===== config.mk =====
export PLATFORM = ihp-sg13g2
export DESIGN_NAME = rca_bist_ctrl
export DESIGN_NICKNAME = d
export VERILOG_FILES = /design/src/rtl/rca_bist_pkg.sv /design/src/rtl/rca_bist_cmp.sv /design/src/rtl/rca_bist_ctrl.sv
export SDC_FILE = /design/constraint.sdc
export NUM_CORES = 1
export LEC_CHECK = 0
export BUFFER_PORTS_ARGS = -buffer_cell sg13g2_buf_2
export CAP_MARGIN = 20
export CORE_AREA = 35 35 156 159
export CTS_BUF_LIST = sg13g2_buf_4 sg13g2_buf_8
export CTS_CLUSTER_SIZE = 7
export DETAILED_ROUTE_END_ITERATION = 12
export DIE_AREA = 0 0 191 194
export PLACE_DENSITY = 0.8
export SLEW_MARGIN = 20
export SYNTH_ARGS = -nofsm -noshare
export SYNTH_HDL_FRONTEND = slang
export SYNTH_SLANG_ARGS = --single-unit

===== constraint.sdc =====
create_clock -name clk -period 2.1 [get_ports clk]
set_clock_uncertainty 0.1 [all_clocks]
set_input_delay 0.525 -clock clk [delete_from_list [all_inputs] [get_ports clk]]
set_output_delay 0.525 -clock clk [all_outputs]
set_load 0.05 [all_outputs]

===== src/rtl/rca_bist_pkg.sv =====
`default_nettype none
// ============================================================================
// Module      : rca_bist_pkg
// Description : Shared state encoding and sizing helpers for the RCA BIST.
// Revision    : 1.0 - initial release
// ============================================================================
package rca_bist_pkg;

   localparam int STATE_W = 3;

   localparam logic [STATE_W-1:0] ST_IDLE  = 3'd0;
   localparam logic [STATE_W-1:0] ST_APPLY = 3'd1;
   localparam logic [STATE_W-1:0] ST_WAIT  = 3'd2;
   localparam logic [STATE_W-1:0] ST_CHECK = 3'd3;
   localparam logic [STATE_W-1:0] ST_DONE  = 3'd4;

   // Vector index packs {Carry_in, x, y}.
   function automatic int idx_width(input int width);
      return 2 * width + 1;
   endfunction

   function automatic int clog2(input int value);
      int result;
      int v;
      result = 0;
      v      = value - 1;
      while (v > 0) begin
         result = result + 1;
         v      = v >> 1;
      end
      return result;
   endfunction

endpackage
`default_nettype wire


===== src/rtl/rca_bist_cmp.sv =====
`default_nettype none
// ============================================================================
// Module      : rca_bist_cmp
// Description : Golden W+1-bit add and compare against the adder under test.
// Revision    : 1.0 - initial release
// ============================================================================
module rca_bist_cmp #(
   parameter int WIDTH = 8
) (
   input  logic [WIDTH-1:0] x,
   input  logic [WIDTH-1:0] y,
   input  logic             Carry_in,
   input  logic [WIDTH-1:0] s,
   input  logic             Carry_out,
   output logic             mismatch
);

   logic [WIDTH:0] w_golden;

   assign w_golden = {1'b0, x} + {1'b0, y} + {{WIDTH{1'b0}}, Carry_in};
   assign mismatch = ({Carry_out, s} != w_golden);

endmodule
`default_nettype wire


===== src/rtl/rca_bist_ctrl.sv =====
`default_nettype none
// ============================================================================
// Module      : rca_bist_ctrl
// Description : Exhaustive self-test sweep of a ripple-carry adder stage.
// Revision    : 1.0 - initial release
// ============================================================================
module rca_bist_ctrl
   import rca_bist_pkg::*;
#(
   parameter int WIDTH      = 8,
   parameter int SETTLE_CYC = 1,
   parameter int ERR_W      = 18
) (
   input  logic                  clk,
   input  logic                  rst,
   input  logic                  start,
   input  logic                  abort,
   output logic [WIDTH-1:0]      x,
   output logic [WIDTH-1:0]      y,
   output logic                  Carry_in,
   input  logic [WIDTH-1:0]      s,
   input  logic                  Carry_out,
   output logic                  busy,
   output logic                  done,
   output logic                  pass,
   output logic [ERR_W-1:0]      err_cnt,
   output logic                  err_pulse,
   output logic [2*WIDTH:0]      first_err_idx
);

   localparam int IDX_W = idx_width(WIDTH);
   localparam int CNT_W = (clog2(SETTLE_CYC) < 1) ? 1 : clog2(SETTLE_CYC);

   localparam logic [CNT_W-1:0] C_SETTLE_LOAD = CNT_W'(SETTLE_CYC - 1);
   localparam logic [ERR_W-1:0] C_ERR_MAX     = '1;
   localparam logic [IDX_W-1:0] C_IDX_LAST    = '1;

   logic [STATE_W-1:0] r_state;
   logic [STATE_W-1:0] w_state_nxt;
   logic [IDX_W-1:0]   r_idx;
   logic [CNT_W-1:0]   r_settle;
   logic [ERR_W-1:0]   r_err_cnt;
   logic [IDX_W-1:0]   r_first_err;
   logic               w_mismatch;
   logic               w_start_ok;
   logic               w_check;

   assign Carry_in      = r_idx[IDX_W-1];
   assign x             = r_idx[IDX_W-2:WIDTH];
   assign y             = r_idx[WIDTH-1:0];
   assign err_cnt       = r_err_cnt;
   assign first_err_idx = r_first_err;

   assign w_start_ok = ((r_state == ST_IDLE) || (r_state == ST_DONE)) && start && !abort;
   // Abort pre-empts the compare so a half-finished vector is never scored.
   assign w_check    = (r_state == ST_CHECK) && !abort;

   rca_bist_cmp #(
      .WIDTH(WIDTH)
   ) u_cmp (
      .x        (x),
      .y        (y),
      .Carry_in (Carry_in),
      .s        (s),
      .Carry_out(Carry_out),
      .mismatch (w_mismatch)
   );

   always_ff @(posedge clk or posedge rst) begin
      if (rst) begin
         r_state <= ST_IDLE;
      end else begin
         r_state <= w_state_nxt;
      end
   end

   always_comb begin
      w_state_nxt = r_state;
      case (r_state)
         ST_IDLE, ST_DONE: if (w_start_ok) w_state_nxt = ST_APPLY;
         ST_APPLY:         w_state_nxt = abort ? ST_IDLE : ST_WAIT;
         ST_WAIT: begin
            if (abort)              w_state_nxt = ST_IDLE;
            else if (r_settle == '0) w_state_nxt = ST_CHECK;
         end
         ST_CHECK: begin
            if (abort)                    w_state_nxt = ST_IDLE;
            else if (r_idx == C_IDX_LAST) w_state_nxt = ST_DONE;
            else                          w_state_nxt = ST_APPLY;
         end
         default:          w_state_nxt = ST_IDLE;
      endcase
   end

   always_comb begin
      busy      = (r_state == ST_APPLY) || (r_state == ST_WAIT) || (r_state == ST_CHECK);
      done      = (r_state == ST_DONE);
      pass      = (r_state == ST_DONE) && (r_err_cnt == '0);
      err_pulse = w_check && w_mismatch;
   end

   always_ff @(posedge clk or posedge rst) begin
      if (rst) begin
         r_idx       <= '0;
         r_settle    <= '0;
         r_err_cnt   <= '0;
         r_first_err <= '0;
      end else if (w_start_ok) begin
         r_idx       <= '0;
         r_err_cnt   <= '0;
         r_first_err <= '0;
      end else begin
         if (r_state == ST_APPLY) begin
            r_settle <= C_SETTLE_LOAD;
         end
         if ((r_state == ST_WAIT) && (r_settle != '0)) begin
            r_settle <= r_settle - CNT_W'(1);
         end
         if (w_check) begin
            if (w_mismatch) begin
               if (r_err_cnt != C_ERR_MAX) r_err_cnt <= r_err_cnt + ERR_W'(1);
               if (r_err_cnt == '0)        r_first_err <= r_idx;
            end
            // idx parks at all-ones in DONE.
            if (r_idx != C_IDX_LAST) r_idx <= r_idx + IDX_W'(1);
         end
      end
   end

endmodule
`default_nettype wire

# ---- After elaboration in Yosys (flattened, before gate mapping)
# Cells that the tools add are included.
# Widths: inputs -> output; s select.
dict set report word_totals {
  ff_bits 56
  latch_bits 0
  ramBits 0
  mem_bits_ro 0
  inputBits 13
  out_inout_bits 56
  elab_cells 65
  memories 0
}
dict set report op_classes {
  n_addsub 5
  mul 0
  n_div 0
  order_cmp 0
  n_eq_ne 10
  n_shift 0
  muxes 20
  bitwise_logic 1
  reduce_logical 24
}
# operator n
set ops {}
lappend ops {{$mux 17} 7}
lappend ops {{$mux 18} 4}
lappend ops {{$add 18x1->18 const B} 1}
lappend ops {{$logic_not 18->1} 1}
lappend ops {{$ne 18x18->1 const B} 1}
lappend ops {{$add 17x1->17 const B} 1}
lappend ops {{$eq 17x17->1 const B} 1}
lappend ops {{$ne 17x17->1 const B} 1}
lappend ops {{$mux 3} 5}
lappend ops {{$pmux 3 s4} 1}
lappend ops {{$reduce_bool 2->1} 6}
lappend ops {{$add 8x8->9} 1}
lappend ops {{$add 9x1->9} 1}
lappend ops {{$ne 9x9->1} 1}
lappend ops {{$eq 3x2->1 const B} 2}
lappend ops {{$logic_and 1x1->1} 6}
lappend ops {{$reduce_and 2->1} 3}
lappend ops {{$reduce_and 3->1} 2}
lappend ops {{$eq 3x1->1 const B} 1}
lappend ops {{$eq 3x3->1 const B} 1}
lappend ops {{$logic_not 3->1} 1}
lappend ops {{$logic_or 1x1->1} 3}
lappend ops {{$ne 3x3->1 const B} 1}
lappend ops {{$mux 1} 2}
lappend ops {{other kinds (6)} 6}

# ---- Longest topological paths before layout
dict set report depth {
  depth_word 6
  ltp_mapped 13
  mapped_depth_nobuf 9
}

# ---- Hierarchy
# A second synthesis with hierarchy kept.
dict set report hier_totals {
  hier_cells 385
  hier_area_um2 6100.0
}
# mod instances cells_per_inst area_each_um2 seq_area_each_um2
set by_module_without_submodules {}
lappend by_module_without_submodules {rca_bist_ctrl 1 301 5200.0 2694.4}
lappend by_module_without_submodules {rca_bist_cmp 1 84 899.9 0.0}

# ---- Worst setup path after synthesis
# Ideal clock, no wire load.
dict set report synth_timing {
  path_kind {register -> output}
  startpoint {register r_idx[0]}
  endpoint {output err_pulse}
  arrival_ns 1.816
  required_time_ns 1.475
  slack_ns -0.341
  path_stages_with_launch 12
  path_buffers 3
  cell_sequence {dfrbpq_1 buf_2 o21ai_1 buf_2 a21oi_1 nor4_2 nor3_1 a221oi_1 and4_1 nor4_2 buf_2 nor2b_1}
}
dict set report synth_between {
  elab_chain_cells 4
}
# element line
set synth_rtl {}
lappend synth_rtl {{start: declaration} rca_bist_ctrl.sv:40} ;# logic [IDX_W-1:0] r_idx;
lappend synth_rtl {{start signal: assignment} rca_bist_ctrl.sv:125} ;# if (r_idx != C_IDX_LAST) r_idx <= r_idx + IDX_W'(1);
lappend synth_rtl {{$add 8x8->9} rca_bist_cmp.sv:20} ;# assign w_golden = {1'b0, x} + {1'b0, y} + {{WIDTH{1'b0}}, Carry_in};
lappend synth_rtl {{$add 9x1->9} rca_bist_cmp.sv:20}
lappend synth_rtl {{$ne 9x9->1} rca_bist_cmp.sv:21} ;# assign mismatch = ({Carry_out, s} != w_golden);
lappend synth_rtl {{$logic_and 1x1->1} rca_bist_ctrl.sv:99} ;# err_pulse = w_check && w_mismatch;
lappend synth_rtl {{end: declaration} rca_bist_ctrl.sv:27} ;# output logic err_pulse,
# No other way between the ends.

# ---- Worst setup path in the final report
dict set report layout_timing {
  startpoint {register r_idx[8]}
  endpoint {output err_pulse}
}
# The elaborated chain is that of the path after synthesis.

==> results summary <==
Timing analysis after detailed placement gives a worst setup slack of -0.286 ns. The minimum clock period after layout is approximately 2.4 ns. The xor-xnor portion of the synthesized cell area is under 10%.

The depth of the CTS H-tree is 3. The cell area power density is ~260 nW/um2. The Metal4 demand-to-capacity share in global routing is less than 1%. In this run the cell area of the synthesized design comes to ~6500 um2. The measured slew at the worst slew-check pin came out at roughly 0.31 ns. The routing usage on Metal3 came out at under 10%. Once placement finished, the instance area stood at between 7000 and 8000 um2. The weighted congestion at the end of routability-driven global placement came out at ~0.51. Summed over all layers, the routed wires come to 15500 um. The library cell with the highest instance count after synthesis is sg13g2_dfrbpq_1. The first routing iteration left approximately 230 violations.

TritonCTS built the clock tree. The count of final max-slew check failures is 0. The length of the first detailed-routing pass in iterations is 5. The smallest hold slack came out at 0.255 ns. In the synthesized netlist, mux cells make up roughly 5.6% of the area. The final global-route overflow total is 0. The worst endpoint data arrival time came out at about 1.8 ns. Setup total negative slack on the finished layout was measured at -1.36 ns.

The register bit count reported by yosys is 55. The worst setup path is launched from a flop. The global-route total usage across every layer is around 5.6%. Summing the areas of all and, or, nand and nor instances in the mapped netlist gives between 20% and 30% of the synthesized area.

The TritonCTS sink count came out at 55. The share of the Yosys chip area taken by registers is 41.6%. The synthesized netlist contains 31 unique library cells.

The port buffer count came out at 68. The routed wire length on Metal4 is just under 800 um. After clock tree synthesis, the clock-pin slew on the worst setup and hold paths is about 0.05 ns. Among the stages of the critical path, the cell type that occurs most often is sg13g2_buf_2.

The detailed-route DRC error count came out at 0. The chip width came out at approximately 190 um. The signal on the critical path passes through o21ai_1, buf_2, buf_2, buf_2, a21o_1, a22oi_1, buf_1, nor2_1, nor4_1, nand4_1, nor4_2, nor2b_2, buf_8. The most frequently used flop master after synthesis is sg13g2_dfrbpq_1. The vias per cell is 6.09. The total via count in the routed design came out at between 3000 and 4000. The combinational family with the most area after synthesis is simple AND/OR/NAND/NOR gates. Of the available clock period, the critical path in the final layout requires 116%. The cell area after layout came out at 7760 um2.

The largest vdd supply drop came out at around 0.0059 V. The clock latency at the later pin of the worst-skew pair came out at roughly 0.24 ns. The worst setup path is of the flop to primary output kind.

The total power after layout came out at a little over 2 mW. The initial antenna violation count was 0. The maximum fanout encountered on the critical timing path is 4. The global routing stage identified its most utilized layer as Metal2.

In this run the static leakage power is 466 nW. The final count of negative-setup-slack endpoints is 32. Max-cap violations in this run came to 0. Relative to the synthesized area, the layout overhead comes to 19.9%. The number of max-fanout violations in the final report is 0. In this run the count of I/O pins placed on the die edge is roughly 70. The worst setup path is captured at a primary output. The number of buffers and inverters on the critical path is 5.

The checks that failed: setup timing. In this run the clock root is driven by a sg13g2_buf_4. The class of the tightest hold or removal check is flop to flop. The Metal2 layer usage reported by global route is 14.2%. The total count of hold-check failures in the final report came to 0. The share of Yosys cell area claimed by the top area cell type came out at between 40% and 50%. The core region is between 10000 and 15000 um2. In the final routing, the length of wire on Metal2 measures roughly 8000 um.

The total die area came out at between 30000 and 40000 um2. Setup repair after global routing could not meet its margin everywhere. The required time reported for the critical path endpoint came out at around 1.5 ns. The total of hold buffers inserted after clock tree synthesis is 0. The post-route netlist has 20.6% of its cells at a drive strength greater than 1.

The die extent in y is 194 um. Once detail routing completed, the nets flagged for antenna violations numbered 0. The final design utilization came out at a little over half. Once detailed placement completed, the half-perimeter wirelength came to between 10000 and 15000 um.

Once placement completed, the tool counted placed cells totaling 536. In this design, the largest share of critical-path delay is due to simple AND/OR/NAND/NOR gates. The final cell count without fillers is 559. The complex-gate fraction of the synthesized area is 9.55%. The routed length on Metal3 came out at approximately 6700 um. Synthesis produced a netlist whose cell count is 425. The wire length of the first global-routing pass came out at 23500 um. The starting density of the core is 44.3%. The longest clock path from root to sink contains 2 buffers.

The total number of yosys warnings came out at 1. The commonest cells after synthesis are sg13g2_dfrbpq_1, sg13g2_nor2_1, sg13g2_and2_1. The placement row count is 32.

The flow inserted 0 tap cells. The normalized max-slew margin came out at 87.4%. The via count of the first global-routing pass came out at 3386. Entering global routing, the biggest net connects 9 pins. Synthesis produced a netlist with a net count of between 400 and 500. The final routed wire length divided by cell count is 27.7 um. Clock tree synthesis inserted a total of 9 buffers. The flow ran to the end, but the final reports show violations. The number of diodes is 0.

The slowest stage of the critical path belongs to the cell sg13g2_dfrbpq_2. The biggest area contributor in the post-synthesis netlist is sg13g2_dfrbpq_1. The maximum clock rate is between 0.4 and 0.5 GHz.

Sorting the synthesized cells by area gives the leading types as sg13g2_dfrbpq_1, sg13g2_mux2_1, sg13g2_xnor2_1. The number of nets in the finished design is around 570. The worst stage delay on the critical path is 0.20 ns. The synthesized area divided by synthesized cell count came out at roughly 15 um2. Once routing completed, OpenROAD measured the worst setup slack at -0.341 ns.
==> layout by cell type, fill, tap and decap left out, types with 7 or more instances in the layout <==
| master | n |
|---|---|
| sg13g2_buf_2 | 78 |
| sg13g2_nor4_1 | 10 |
| sg13g2_nor3_1 | 8 |
| sg13g2_inv_1 | 22 |
| sg13g2_dfrbpq_2 | 9 |
| sg13g2_a21o_1 | 9 |
| sg13g2_buf_1 | 68 |
| sg13g2_nor2_1 | 39 |
| sg13g2_o21ai_1 | 28 |
| sg13g2_a21oi_1 | 12 |
| sg13g2_or4_1 | 9 |
| sg13g2_xnor2_1 | 22 |
| sg13g2_nand3b_1 | 7 |
| sg13g2_and2_1 | 35 |
| sg13g2_buf_4 | 14 |
| sg13g2_xor2_1 | 10 |
| sg13g2_dfrbpq_1 | 46 |
| sg13g2_nand3_1 | 26 |
| sg13g2_nand4_1 | 12 |
| sg13g2_mux2_1 | 20 |
| sg13g2_nand2_1 | 24 |
| sg13g2_nand2b_1 | 10 |
==> final cells by class <==
cell class | instances | area [um2]
sequential | 55 | 2710
timing repair buffer | 155 | 1390
clock buffer | 9 | 131
inverter | 16 | 87.1
multi-input combinational | 318 | 3410
fill | 855 | 6870
clock inverter | 6 | 32.7
==> where the power goes <==
group / switching (mW) / internal, mW
Sequential: 0.00866 / 1.43
Clock: 0.226 / 0.167
Combinational: 0.113 / 0.0683
Total: 0.348 / 1.67
==> worst register-to-register path, stage delays in order (launching register included) <==
cell and delay [ns]:
sg13g2_dfrbpq_2 0.20, sg13g2_o21ai_1 0.07, sg13g2_buf_2 0.10, sg13g2_buf_2 0.08, sg13g2_buf_2 0.07, sg13g2_a21o_1 0.14, sg13g2_a22oi_1 0.11, sg13g2_buf_1 0.09
sg13g2_nor2_1 0.03, sg13g2_nor4_1 0.14, sg13g2_nand4_1 0.15, sg13g2_nor4_2 0.19, sg13g2_buf_1 0.12, sg13g2_nand3b_1 0.09, sg13g2_buf_4 0.12, sg13g2_buf_1 0.07
sg13g2_buf_1 0.07, sg13g2_mux2_1 0.15
==> state kept, by name, indices dropped and copies added (netlist names) <==
register,count
err_cnt,18
first_err_idx,17
r_idx,17
r_state,3
==> cells by family (layout without fill, tap and decap cells) <==
group | after synthesis | in the layout
flip-flops | 55 | 55
multiplexers | 20 | 20
AND/OR/NAND/NOR | 205 | 205
AO/OA/AOI/OAI | 61 | 61
buffers and inverters | 52 | 186
XOR/XNOR | 32 | 32
==> path summary, 6_finish.rpt <==
check,endpoint,depth (start not counted),slack (ns),start
setup / recovery,err_pulse,13,-0.34,r_idx[8]
hold / removal,err_cnt[8],2,0.25,err_cnt[8]
min in group asynchronous,first_err_idx[9],2,0.54,rst
setup reg to reg,first_err_idx[9],17,-0.12,r_idx[8]
max in group asynchronous,err_cnt[3],4,0.97,rst
hold reg to reg,err_cnt[8],2,0.25,err_cnt[8]
==> repair_timing <==
item | 4_1_cts | 5_1_grt
resized for setup | 13 | 6
pin swaps | 6 | 7
endpoints found under the setup margin | 30 | 36
setup buffers | 7 | 1
==> routing by layer <==
layer | up-vias | share of wire, %
Metal2 | 1508 | 52
Metal1 | 1774 | -
Metal4 | 0 | 5.1
Metal3 | 120 | 43
Metal5 | - | 0
(Power assumes the default switching activity.)
